===== src/rtl/vid_pattern_gen.sv =====
// vid_pattern_gen: programmable raster timing generator with a test-pattern
// engine, producing the receiver-style pixel bus (R[23:16], B[15:8], G[7:0]).
module vid_pattern_gen #(
  parameter int   H_ACTIVE = 1280,
  parameter int   H_FP     = 110,
  parameter int   H_SYNC   = 40,
  parameter int   H_BP     = 220,
  parameter int   V_ACTIVE = 720,
  parameter int   V_FP     = 5,
  parameter int   V_SYNC   = 5,
  parameter int   V_BP     = 20,
  parameter logic HS_POL   = 1'b1,
  parameter logic VS_POL   = 1'b1
) (
  input  logic        clk,
  input  logic        reset,
  input  logic        en_i,
  input  logic [1:0]  mode_i,
  output logic [23:0] data_o,
  output logic        vde_o,
  output logic        hsync_o,
  output logic        vsync_o,
  output logic [11:0] x_o,
  output logic [11:0] y_o,
  output logic        sof_o
);

  localparam int H_TOTAL = H_ACTIVE + H_FP + H_SYNC + H_BP;
  localparam int V_TOTAL = V_ACTIVE + V_FP + V_SYNC + V_BP;
  localparam int BAR_W   = (H_ACTIVE / 8 > 0) ? H_ACTIVE / 8 : 1;

  localparam logic [11:0] H_LAST   = 12'(H_TOTAL - 1);
  localparam logic [11:0] V_LAST   = 12'(V_TOTAL - 1);
  localparam logic [11:0] BAR_LAST = 12'(BAR_W - 1);

  // 13-bit thresholds so a sync window ending exactly at 4096 still compares correctly
  localparam logic [12:0] H_ACT_END = 13'(H_ACTIVE);
  localparam logic [12:0] V_ACT_END = 13'(V_ACTIVE);
  localparam logic [12:0] HS_START  = 13'(H_ACTIVE + H_FP);
  localparam logic [12:0] HS_END    = 13'(H_ACTIVE + H_FP + H_SYNC);
  localparam logic [12:0] VS_START  = 13'(V_ACTIVE + V_FP);
  localparam logic [12:0] VS_END    = 13'(V_ACTIVE + V_FP + V_SYNC);

  typedef enum logic {IDLE, RUN} state_t;

  state_t      state_q, state_d;
  logic [11:0] h_q, h_d;
  logic [11:0] v_q, v_d;
  logic [2:0]  bar_idx_q, bar_idx_d;
  logic [11:0] bar_pix_q, bar_pix_d;
  logic [1:0]  mode_q, mode_d;
  logic [7:0]  frame_q, frame_d;
  logic [23:0] data_q, data_d;
  logic        vde_q, vde_d;
  logic        hsync_q, hsync_d;
  logic        vsync_q, vsync_d;
  logic [11:0] x_q, x_d;
  logic [11:0] y_q, y_d;
  logic        sof_q, sof_d;

  logic        frame_start;
  logic        active;
  logic        hs_win;
  logic        vs_win;
  logic [1:0]  mode_cur;
  logic [23:0] pattern;

  // Decode the current counter position: active area, sync windows, frame start
  always_comb begin
    frame_start = (state_q == RUN) && (h_q == 12'd0) && (v_q == 12'd0);
    active      = ({1'b0, h_q} < H_ACT_END) && ({1'b0, v_q} < V_ACT_END);
    hs_win      = ({1'b0, h_q} >= HS_START) && ({1'b0, h_q} < HS_END);
    vs_win      = ({1'b0, v_q} >= VS_START) && ({1'b0, v_q} < VS_END);
    // the first pixel of a frame already uses the mode being latched for that frame
    mode_cur    = frame_start ? mode_i : mode_q;
  end

  // Pattern engine: pixel colour for the current position and frame mode
  always_comb begin
    pattern = 24'h000000;
    case (mode_cur)
      2'd0: begin
        case (bar_idx_q)
          3'd0:    pattern = 24'hFFFFFF;
          3'd1:    pattern = 24'hFF00FF;
          3'd2:    pattern = 24'h00FFFF;
          3'd3:    pattern = 24'h0000FF;
          3'd4:    pattern = 24'hFFFF00;
          3'd5:    pattern = 24'hFF0000;
          3'd6:    pattern = 24'h00FF00;
          default: pattern = 24'h000000;
        endcase
      end
      2'd1:    pattern = {3{h_q[7:0]}};
      2'd2:    pattern = (h_q[5] ^ v_q[5]) ? 24'hFFFFFF : 24'h000000;
      default: pattern = {3{frame_q}};
    endcase
  end

  // Next-state logic: FSM, raster counters, bar counter, mode/frame latches, output stage
  always_comb begin
    state_d   = state_q;
    h_d       = h_q;
    v_d       = v_q;
    bar_idx_d = bar_idx_q;
    bar_pix_d = bar_pix_q;
    mode_d    = mode_q;
    frame_d   = frame_q;

    data_d    = 24'h000000;
    vde_d     = 1'b0;
    hsync_d   = ~HS_POL;
    vsync_d   = ~VS_POL;
    x_d       = 12'd0;
    y_d       = 12'd0;
    sof_d     = 1'b0;

    case (state_q)
      IDLE: begin
        h_d       = 12'd0;
        v_d       = 12'd0;
        bar_idx_d = 3'd0;
        bar_pix_d = 12'd0;
        if (en_i) begin
          state_d = RUN;
        end
      end
      default: begin
        if (frame_start) begin
          mode_d = mode_i;
        end
        if (h_q == H_LAST) begin
          h_d       = 12'd0;
          bar_idx_d = 3'd0;
          bar_pix_d = 12'd0;
          if (v_q == V_LAST) begin
            v_d     = 12'd0;
            frame_d = frame_q + 8'd1;
            if (!en_i) begin
              state_d = IDLE;
            end
          end else begin
            v_d = v_q + 12'd1;
          end
        end else begin
          h_d = h_q + 12'd1;
          if (bar_pix_q == BAR_LAST) begin
            bar_pix_d = 12'd0;
            if (bar_idx_q != 3'd7) begin
              bar_idx_d = bar_idx_q + 3'd1;
            end
          end else begin
            bar_pix_d = bar_pix_q + 12'd1;
          end
        end

        data_d  = active ? pattern : 24'h000000;
        vde_d   = active;
        hsync_d = hs_win ? HS_POL : ~HS_POL;
        vsync_d = vs_win ? VS_POL : ~VS_POL;
        x_d     = h_q;
        y_d     = v_q;
        sof_d   = frame_start;
      end
    endcase
  end

  // State and output registers with asynchronous reset to the idle values
  always_ff @(posedge clk or posedge reset) begin
    if (reset) begin
      state_q   <= IDLE;
      h_q       <= 12'd0;
      v_q       <= 12'd0;
      bar_idx_q <= 3'd0;
      bar_pix_q <= 12'd0;
      mode_q    <= 2'd0;
      frame_q   <= 8'd0;
      data_q    <= 24'h000000;
      vde_q     <= 1'b0;
      hsync_q   <= ~HS_POL;
      vsync_q   <= ~VS_POL;
      x_q       <= 12'd0;
      y_q       <= 12'd0;
      sof_q     <= 1'b0;
    end else begin
      state_q   <= state_d;
      h_q       <= h_d;
      v_q       <= v_d;
      bar_idx_q <= bar_idx_d;
      bar_pix_q <= bar_pix_d;
      mode_q    <= mode_d;
      frame_q   <= frame_d;
      data_q    <= data_d;
      vde_q     <= vde_d;
      hsync_q   <= hsync_d;
      vsync_q   <= vsync_d;
      x_q       <= x_d;
      y_q       <= y_d;
      sof_q     <= sof_d;
    end
  end

  assign data_o  = data_q;
  assign vde_o   = vde_q;
  assign hsync_o = hsync_q;
  assign vsync_o = vsync_q;
  assign x_o     = x_q;
  assign y_o     = y_q;
  assign sof_o   = sof_q;

endmodule


===== config.mk =====
export PLATFORM = asap7
export DESIGN_NAME = vid_pattern_gen
export DESIGN_NICKNAME = d
export VERILOG_FILES = /design/src/rtl/vid_pattern_gen.sv
export SDC_FILE = /design/constraint.sdc
export NUM_CORES = 1
export LEC_CHECK = 0
export BUFFER_PORTS_ARGS = -buffer_cell BUFx2_ASAP7_75t_R
export CAP_MARGIN = 20
export CORE_MARGIN = 2.5
export CORE_UTILIZATION = 56
export CORNER = TC
export DETAILED_ROUTE_END_ITERATION = 6
export HOLD_SLACK_MARGIN = 15.0
export PLACE_DENSITY = 0.78
export SYNTH_ARGS = -nofsm -noshare
export SYNTH_HDL_FRONTEND = slang
export SYNTH_SLANG_ARGS = --single-unit

===== constraint.sdc =====
# times in ps, capacitances in fF
create_clock -name clk -period 751 [get_ports clk]
set_input_delay 150.2 -clock clk [delete_from_list [all_inputs] [get_ports clk]]
set_output_delay 150.2 -clock clk [all_outputs]
set_load 2 [all_outputs]

==> flow_metrics.py, run 1 <==
metrics = {
    "global_route": {
        "global_route.usage.total_pct": 5.88,
        "grt_first_pass_wirelength_mm": 2.06,
        "first_global_vias": 4202,
        "grt_start_max_net_pins": 53,
        "total_grt_overflow": 0,
    },
    "placed_design": {
        "buffers_on_ports": 56,
        "preCtsSetupSlack_ps": 376,
        "place_inst": 691,
        "place_congestion": 0.585,
        "dpl.hpwl_um": 961,
    },
    "floorplanning": {
        "floorplan.die.width_um": 16.4,
        "ios": 57,
        "coreArea_um2": 126,
        "dieArea_um2": 270,
        "height_of_the_die_um": 16.4,
        "initial_utilization_pct": 58.3,
        "std_cell_rows": 41,
    },
    "routing": {
        "first_iter_violations": 107,
        "post_drt_via_cell_ratio": 6.66,
        "drt.antenna.violating_nets": 0,
        "route.detailed.drc": 0,
        "totalWireLength_mm": 1.28,
        "routed-via-count": 4702,
        "first_pass_iters": 4,
        "avgRoutedWirePerCell_um": 1.81,
    },
    "sta": {
        "total_of_endpoints_with_negative_setup_slack_in_the_final_report": 0,
        "finalMaxSlewViolations": 0,
        "fmax_mhz": 2600,
        "final-hold-violation-count": 0,
        "setup_ws_ps": 367,
        "tns_ps": 0,
        "period_needed_ps": 384,
        "rsz_0062_raised_after_global_routing": "no",
        "max_slew_margin_pct": 44.4,
        "worst-slew-pin-transition_ps": 178,
        "skew_ps": 4.69,
        "min_period_over_period_pct": 51.1,
    },
    "cts": {
        "cts_num_sinks": 102,
        "root_buffer": "BUFx4_ASAP7_75t_R",
        "ctsResizeCount": 0,
        "ctsLongestPathBuffers": 2,
        "clock_tree.htree_level_count": 3,
        "worst_skew_pair.late_latency_ps": 66,
        "cts_hold_repair.buffers": 0,
        "cts_tree": "built",
        "postCtsSetupBuffers": 0,
        "clk_transition_reported_paths_ps": 27,
        "cts_made_buffers": 9,
    },
    "pwr": {
        "p_leak_uw": 0.0548,
        "p_per_area_mw_per_mm2": 5780,
        "max_rail_drop_vdd_uv": 2640,
    },
    "synth": {
        "yosys_warnings": 1,
        "netlist.area_leader.share_pct": 52.9,
        "synthesis.area_per_instance_um2": 0.152,
        "async_s_r_ff_share_synth_pct": 100,
        "synth.distinct_cells": 30,
        "synth_top_area_cell": "DFFASRHQNx1_ASAP7_75t_R",
        "synthesis.area_um2": 73.1,
        "syn-instance-count": 481,
        "yosys_register_bits": 102,
        "synth_seq_area_share_pct": 52.9,
        "post_synth_main_area_contributors": "DFFASRHQNx1_ASAP7_75t_R (53%), INVx1_ASAP7_75t_R (4.5%), OA21x2_ASAP7_75t_R (4.5%)",
        "ys_dominant_reg_cell": "DFFASRHQNx1_ASAP7_75t_R",
    },
    "status": {
        "outcome": "finished clean",
    },
    "setup_path": {
        "max_stage_delay_ps": 94,
        "ordered_cell_list_for_the_critical_path": "OR4x1 -> OR4x1 -> OR5x1 -> OR5x1 -> XOR2x2",
        "timing.critical_path.max_delay_family": "simple AND/OR/NAND/NOR gates",
        "setup.worst_path.class": "register to register",
        "critical_path.max_fanout": 10,
        "timing.critical_path.buf_inv": 0,
        "r2r_cells": 5,
        "worst-endpoint-required_ps": 800,
        "timing.rr.end": "frame_q[7]",
        "endpoint_kind": "register",
        "r2r_start": "h_q[5]",
        "worstSetupStartpointType": "register",
        "cp.arrival_ps": 433,
        "crit_path_top_delay_cell": "DFFASRHQNx1_ASAP7_75t_R",
        "ff2ff_setup_slack_ps": 367,
        "worst_setup_path_startpoint": "h_q[5]",
    },
    "finish": {
        "antenna_cells": 0,
        "instances_no_fill": 706,
        "final_layout_size_suffix_gt1_share_pct": 25.6,
        "final_nets": 625,
        "layout.filler_cells": 635,
        "flow.area_growth_from_synthesis_pct": 14.1,
    },
    "hold_path": {
        "hp-class": "register to register",
        "min_delay_worst_endpoint": "bar_idx_q[2]",
        "worst_hold_path.num_cells": 1,
        "startpoint_of_the_tightest_hold_check_path": "bar_idx_q[2]",
    },
    "job": {
        "cap_viol_max_count": 0,
    },
}
## through the flow
stage                     area [µm²]  total power (µW)  utilization (%)  hold WS (ps)
after CTS                       83.4               485             66.5          65.7
after global routing            83.4               501             66.5          68.9
after global placement          81.7               396             65.1          65.4
after detailed placement        81.7               400             65.1          68.2
final                           83.4               482             66.5          66.9
after floorplan                 77.6               363                -          61.7
## report_power, final
part           switching [µW]  internal, µW  total (µW)
Combinational            83.9          96.7         181
Clock                    49.6          38.7        88.2
Sequential               35.8           178         213
## logic make-up after synthesis
| family | after synthesis | share of synthesized area [%] |
|---|---|---|
| and+or+nand+nor | 168 | 21.3 |
| xor gates and xnor gates | 19 | 4.17 |
| buffers and inverters | 107 | 8.01 |
| DFF | 102 | 52.9 |
| AOI/OAI and AO/OA | 84 | 13.6 |
| other | 1 | 0.0598 |
## cell type report
| type | instances | area (µm²) | share of cell area [%] |
|---|---|---|---|
| sequential | 102 | 38.7 | 46.3 |
| clock inverter | 2 | 0.175 | 0.210 |
| timing repair buffer | 58 | 4.26 | 5.10 |
| tap | 82 | 2.39 | 2.87 |
| inverter | 76 | 3.35 | 4.02 |
| multi-input combinational | 271 | 28.6 | 34.3 |
| tie | 102 | 4.46 | 5.35 |
| clock buffer | 13 | 1.55 | 1.85 |
## placed cells by master (no fill, tap or decap), types with 15 or more instances in the layout
cell type / count
BUFx2_ASAP7_75t_R: 57
AND2x2_ASAP7_75t_R: 16
AND3x1_ASAP7_75t_R: 30
XOR2x2_ASAP7_75t_R: 15
TIEHIx1_ASAP7_75t_R: 102
DFFASRHQNx1_ASAP7_75t_R: 102
NOR2x1_ASAP7_75t_R: 37
OR3x1_ASAP7_75t_R: 21
OA21x2_ASAP7_75t_R: 32
INVx1_ASAP7_75t_R: 75
## layer usage
metal	wire length [µm]	up-vias	track usage [%]
M1	-	1780	-
M2	449	2580	12.8
M3	670	295	12.3
M4	118	47	1.59
M5	42	0	1.87
M6	0	0	0
M7	0	-	0
## sequential cells by signal (all words and copies together) (netlist names)
register and count:
vde_o 1, sof_o 1, y_o 12, data_o 24, h_q 12, hsync_o 1
state_q 1, vsync_o 1, mode_q 2, frame_q 8, x_o 12, bar_idx_q 3
bar_pix_q 12, v_q 12
## cells in the mapped netlist (all sizes together) (11+ instances only)
library cell and count:
NAND2 14, OR5 11, NOR2 37, AND2 16
DFFASRHQN 102, OR4 12, AND3 30, INV 76
OR3 21, BUF 31, XOR2 15, OAI21 12
OA21 32, AND4 11
## how the worst max path moves through the flow
stage                         to  slack, ps  depth (start not counted)
detailed placement    frame_q[7]        376                          5
finish                frame_q[7]        367                          5
global route          data_o[11]        358                          5
CTS                   frame_q[7]        370                          5
floorplan           bar_idx_q[0]        330                          1
global placement      frame_q[4]        382                          5
No activity file was read; power rests on OpenSTA's default activity.
==> inputs of run 2 (changes only) <==
--- a/config.mk
+++ b/config.mk
@@ -8,7 +8,7 @@
 export BUFFER_PORTS_ARGS = -buffer_cell BUFx2_ASAP7_75t_R
 export CAP_MARGIN = 20
 export CORE_MARGIN = 2.5
-export CORE_UTILIZATION = 56
+export CORE_UTILIZATION = 54
 export CORNER = TC
 export DETAILED_ROUTE_END_ITERATION = 6
 export HOLD_SLACK_MARGIN = 15.0
==> constraint.sdc (replaced) <==
# times in ps, capacitances in fF
create_clock -name clk -period 330 [get_ports clk]
set_input_delay 66 -clock clk [delete_from_list [all_inputs] [get_ports clk]]
set_output_delay 66 -clock clk [all_outputs]
set_load 2 [all_outputs]
==> run 2 against run 1 <==
Utilization grew 0.053 points. Fmax grew 20%. Wire length grew 6.4%. Sequential power grew 120%. Highest routed layer unchanged.
==> flow_metrics.py, run 2 (synthesis gave the netlist of run 1 again) <==
metrics = {
    "cts": {
        "cts_made_buffers": 9,
        "root_buffer": "BUFx4_ASAP7_75t_R",
        "cts_num_sinks": 102,
        "clk_transition_reported_paths_ps": 30,
        "ctsLongestPathBuffers": 2,
        "clock_tree.htree_level_count": 3,
        "ctsResizeCount": 0,
        "cts_tree": "built",
        "worst_skew_pair.late_latency_ps": 68,
    },
    "finish": {
        "largest_register_ff_count": 24,
        "layout_common_cells": "DFFASRHQNx1_ASAP7_75t_R (102), TIEHIx1_ASAP7_75t_R (102), INVx1_ASAP7_75t_R (75)",
        "antenna_cells": 0,
        "flow.area_growth_from_synthesis_pct": 19.2,
        "instances_no_fill": 750,
        "final_nets": 666,
        "final_layout_size_suffix_gt1_share_pct": 30.3,
        "final_util_pct": 66.5,
    },
    "sta": {
        "max_slew_margin_pct": 55.7,
        "total_of_endpoints_with_negative_setup_slack_in_the_final_report": 0,
        "holdWs_ps": 22.6,
        "worst-slew-pin-transition_ps": 142,
        "tns_ps": 0,
        "rsz_0062_raised_after_global_routing": "no",
        "finalMaxSlewViolations": 0,
        "skew_ps": 6.19,
        "setup_ws_ps": 8.89,
        "period_needed_ps": 321,
        "min_period_over_period_pct": 97.3,
        "fmax_mhz": 3110,
        "final-hold-violation-count": 0,
    },
    "setup_path": {
        "timing.rr.end": "frame_q[4]",
        "ordered_cell_list_for_the_critical_path": "NAND2x1 -> OR4x1 -> OR5x1 -> OR5x1 -> XOR2x2",
        "r2r_cells": 5,
        "ff2ff_setup_slack_ps": 9,
        "worstSetupStartpointType": "register",
        "setup.worst_path.class": "register to register",
        "r2r_start": "v_q[10]",
        "max_stage_delay_ps": 83,
        "critical_path.max_fanout": 7,
        "crit_path_top_delay_cell": "DFFASRHQNx1_ASAP7_75t_R",
        "endpoint_kind": "register",
        "cp.arrival_ps": 371,
        "worst_setup_path_startpoint": "v_q[10]",
        "crit_top_cell": "OR5x1_ASAP7_75t_R",
        "worst-endpoint-required_ps": 380,
        "timing.critical_path.to": "frame_q[4]",
    },
    "routing": {
        "post_drt_via_cell_ratio": 6.53,
        "first_iter_violations": 150,
        "route.detailed.drc": 0,
        "routed-via-count": 4898,
        "totalWireLength_mm": 1.36,
        "drt.antenna.violating_nets": 0,
        "first_pass_iters": 4,
        "avgRoutedWirePerCell_um": 1.82,
    },
    "global_route": {
        "grt_start_max_net_pins": 47,
        "grt_first_pass_wirelength_mm": 2.21,
        "global_route.usage.total_pct": 5.97,
        "total_grt_overflow": 0,
        "first_global_vias": 4527,
    },
    "job": {
        "cap_viol_max_count": 0,
    },
    "pwr": {
        "sequentialPowerShare_pct": 40.4,
        "comb_power_share_pct": 42.1,
        "max_rail_drop_vdd_uv": 5720,
        "p_int_uw": 733,
        "p_sw_share_pct": 35.4,
        "p_per_area_mw_per_mm2": 13000,
        "p_leak_uw": 0.0619,
        "p_clk_share_pct": 17.5,
        "power_switching_uw": 401,
    },
    "floorplanning": {
        "ios": 57,
        "height_of_the_die_um": 16.6,
        "initial_utilization_pct": 55.8,
        "dieArea_um2": 277,
        "floorplan.die.width_um": 16.6,
        "std_cell_rows": 42,
        "coreArea_um2": 131,
    },
    "placed_design": {
        "buffers_on_ports": 56,
        "preCtsSetupSlack_ps": 16.8,
        "place_inst": 733,
        "dpl.hpwl_mm": 1.05,
        "place_congestion": 0.592,
    },
    "hold_path": {
        "hp-class": "input pin to register",
    },
    "status": {
        "outcome": "finished clean",
    },
}
-- run 2: metal layers --
| metal | GRT usage, % | vias up | wire length, µm |
|---|---|---|---|
| M1 | - | 1863 | - |
| M7 | 0 | - | 0 |
| M4 | 1.78 | 44 | 137 |
| M5 | 1.58 | 0 | 30 |
| M2 | 12.7 | 2682 | 468 |
| M3 | 12.9 | 309 | 726 |
| M6 | 0 | 0 | 0 |
-- run 2: area by class of cell --
| type | count | area [µm²] |
|---|---|---|
| tie cells | 102 | 4.46 |
| fillers | 656 | 43.9 |
| clock buffers | 12 | 1.34 |
| well taps | 84 | 2.45 |
| flip-flops and latches | 102 | 38.7 |
| repair buffers | 99 | 7.95 |
| clock inverters | 4 | 0.365 |
| inverters | 76 | 3.35 |
| multi-input cells | 271 | 28.6 |
-- run 2: worst max-delay path: cells and delay by family, from the launching register on --
kind                      cells  cell delay, ps
DFF                           1              83
and+or+nand+nor               4             183
xor gates and xnor gates      1              35
-- run 2: worst min path at each step --
| stage | from | end | slack, ps | depth (start not counted) |
|---|---|---|---|---|
| floorplan | h_q[11] | x_o[11] | 62 | 1 |
| global placement | bar_idx_q[2] | bar_idx_q[2] | 66 | 1 |
| detailed placement | bar_idx_q[2] | bar_idx_q[2] | 67 | 1 |
| CTS | mode_i[1] | mode_q[1] | 20 | 2 |
| global route | mode_i[0] | mode_q[0] | 17 | 2 |
| finish | mode_i[1] | mode_q[1] | 23 | 2 |
-- run 2: what timing repair did --
item | 4_1_cts | 5_1_grt
hold buffers | 1 | 0
setup buffers | 0 | 0
hold endpoints to repair | 1 | 0
-- run 2: through the flow --
step	total power [µW]	instance area [µm²]
6_report	1130	87.2
5_1_grt	1180	87.2
4_1_cts	1140	87.2
3_5_place_dp	949	85.4
3_3_place_gp	942	85.4
2_1_floorplan	825	77.6
-- run 2: power by group through the flow --
| stage | registers (µW) | logic (µW) | clock network (µW) |
|---|---|---|---|
| after floorplan | 456 | 369 | 0 |
| after detailed placement | 468 | 481 | 0 |
| after CTS | 458 | 482 | 201 |
| final | 459 | 478 | 198 |
| after global routing | 463 | 504 | 212 |
| after global placement | 466 | 476 | 0 |
==> inputs of run 3 (changes only) <==
--- a/config.mk
+++ b/config.mk
@@ -7,6 +7,7 @@
 export LEC_CHECK = 0
 export BUFFER_PORTS_ARGS = -buffer_cell BUFx2_ASAP7_75t_R
 export CAP_MARGIN = 20
+export CORE_ASPECT_RATIO = 0.8
 export CORE_MARGIN = 2.5
 export CORE_UTILIZATION = 54
 export CORNER = TC
==> run 3 against run 2 <==
Via count rose by 3.0%. Final area up 1.3%. Sequential share of layout area fell by 0.58 points. Wire length rose by 4.9%. Global-route usage increased by 0.30 points. Power is 2.5% higher. Non-clock buffer count up 11. Combinational power rose by 3%. First-iteration DRC count grew 13%. Clock skew is 0.28 ps higher. Sequential cell count unchanged.
==> flow_metrics.py, run 3 (synthesis gave the netlist of run 1 again) <==
metrics = {
    "status": {
        "outcome": "finished clean",
    },
    "cts": {
        "clock_tree.htree_level_count": 3,
        "cts_made_buffers": 9,
        "ctsResizeCount": 0,
        "root_buffer": "BUFx4_ASAP7_75t_R",
        "cts_num_sinks": 102,
        "cts_tree": "built",
        "ctsLongestPathBuffers": 2,
        "worst_skew_pair.late_latency_ps": 71,
        "clk_transition_reported_paths_ps": 34,
    },
    "floorplanning": {
        "coreArea_um2": 129,
        "ios": 57,
        "std_cell_rows": 37,
        "dieArea_um2": 278,
        "height_of_the_die_um": 15.4,
        "floorplan.die.width_um": 18.0,
        "initial_utilization_pct": 56.5,
    },
    "routing": {
        "totalWireLength_mm": 1.43,
        "post_drt_via_cell_ratio": 6.72,
        "avgRoutedWirePerCell_um": 1.90,
        "drt.antenna.violating_nets": 0,
        "routed-via-count": 5047,
        "first_iter_violations": 170,
        "first_pass_iters": 4,
        "route.detailed.drc": 0,
    },
    "placed_design": {
        "buffers_on_ports": 56,
        "postPlaceCellArea_um2": 85.1,
        "dpl.hpwl_mm": 1.08,
        "place_inst": 724,
        "place_congestion": 0.587,
    },
    "sta": {
        "max_slew_margin_pct": 62.3,
        "tns_ps": 0,
        "holdWs_ps": 26.8,
        "min_period_over_period_pct": 99.1,
        "total_of_endpoints_with_negative_setup_slack_in_the_final_report": 0,
        "finalMaxSlewViolations": 0,
        "period_needed_ps": 327,
        "worst-slew-pin-transition_ps": 121,
        "fmax_mhz": 3060,
        "final-hold-violation-count": 0,
        "skew_ps": 6.47,
    },
    "finish": {
        "layout_common_cells": "DFFASRHQNx1_ASAP7_75t_R (102), TIEHIx1_ASAP7_75t_R (102), INVx1_ASAP7_75t_R (75)",
        "instances_no_fill": 751,
        "antenna_cells": 0,
        "layout.filler_cells": 655,
        "ff_latch_area_um2": 38.7,
        "largest_register_ff_count": 24,
        "flow.area_growth_from_synthesis_pct": 20.7,
        "multi_input_comb_area_um2": 28.6,
        "final_layout_size_suffix_gt1_share_pct": 31.5,
        "final_nets": 677,
        "layout.cell_area.non_filler_um2": 88.3,
    },
    "setup_path": {
        "ordered_cell_list_for_the_critical_path": "OR4x1 -> OR4x1 -> OR5x1 -> OR5x1 -> XOR2x2",
        "r2r_start": "h_q[10]",
        "max_stage_delay_ps": 69,
        "cp.arrival_ps": 381,
        "timing.critical_path.buf_inv": 0,
        "timing.rr.end": "frame_q[7]",
        "setup.worst_path.class": "register to register",
        "worst-endpoint-required_ps": 384,
        "endpoint_kind": "register",
        "ff2ff_setup_slack_ps": 3,
        "critical_path.max_fanout": 7,
        "worstSetupStartpointType": "register",
        "r2r_cells": 5,
        "crit_path_top_delay_cell": "DFFASRHQNx1_ASAP7_75t_R",
        "timing.critical_path.max_delay_family": "simple AND/OR/NAND/NOR gates",
    },
    "global_route": {
        "grt_first_pass_wirelength_mm": 2.31,
        "total_grt_overflow": 0,
        "grt_start_max_net_pins": 43,
        "global_route.usage.total_pct": 6.28,
        "first_global_vias": 4452,
    },
    "pwr": {
        "report.power.total_uw": 1160,
        "p_leak_uw": 0.0637,
        "max_rail_drop_vdd_uv": 5240,
        "p_per_area_mw_per_mm2": 13200,
    },
    "hold_path": {
        "startpoint_of_the_tightest_hold_check_path": "en_i",
        "worst_hold_path.num_cells": 3,
        "hp-class": "input pin to register",
        "min_delay_worst_endpoint": "state_q",
    },
    "job": {
        "cap_viol_max_count": 0,
    },
}
[run 3: per-layer routing]
layer / up-vias / GRT usage [%] / wire [µm]
M1: 1885 / - / -
M2: 2770 / 14.5 / 528
M7: - / 0 / 0
M3: 342 / 12.4 / 714
M4: 50 / 2.48 / 155
M6: 0 / 0 / 0
M5: 0 / 1.28 / 31
[run 3: report_power, final]
part / total (µW) / switching (µW) / internal, µW / leakage (µW)
clock: 218 / 141 / 76.9 / 0.00235
sequential: 455 / 52.2 / 403 / 0.0161
combinational: 490 / 235 / 255 / 0.0453
[run 3: cell type report]
class / count / share of cell area [%]
timing repair buffer: 110 / 9.97
inverter: 76 / 3.80
sequential: 102 / 43.8
multi-input combinational: 271 / 32.4
clock inverter: 6 / 1.32
tap: 74 / 2.44
tie: 102 / 5.05
clock buffer: 10 / 1.27
[run 3: repair_timing]
item                                   in CTS  in global routing
hold buffers                                2                  2
endpoints found under the hold margin       9                  2
pin swaps                                   0                  4
setup buffers                               1                  6
setup endpoints to repair                   2                  2
[run 3: through the flow]
stage / utilization [%] / setup slack, ps
final: 68.2 / 2.84
after global routing: 68.2 / -0.186
after CTS: 67.7 / 1.79
after detailed placement: 65.7 / 1.69
after global placement: 65.7 / 7.30
after floorplan: - / -16.5
[run 3: worst max-delay path by stage]
stage | from | end | slack (ps) | cells past startpoint
finish | h_q[10] | frame_q[7] | 3 | 5
global route | h_q[10] | frame_q[7] | -0.2 | 5
CTS | h_q[10] | frame_q[7] | 2 | 5
detailed placement | v_q[7] | frame_q[7] | 2 | 5
global placement | v_q[7] | frame_q[4] | 7 | 5
floorplan | h_q[10] | frame_q[4] | -17 | 7
[run 3: worst register-to-register path: stages, from the launching register on]
cell and delay, ps:
DFFASRHQNx1_ASAP7_75t_R 69, OR4x1_ASAP7_75t_R 43, OR4x1_ASAP7_75t_R 41, OR5x1_ASAP7_75t_R 63, OR5x1_ASAP7_75t_R 57, XOR2x2_ASAP7_75t_R 36
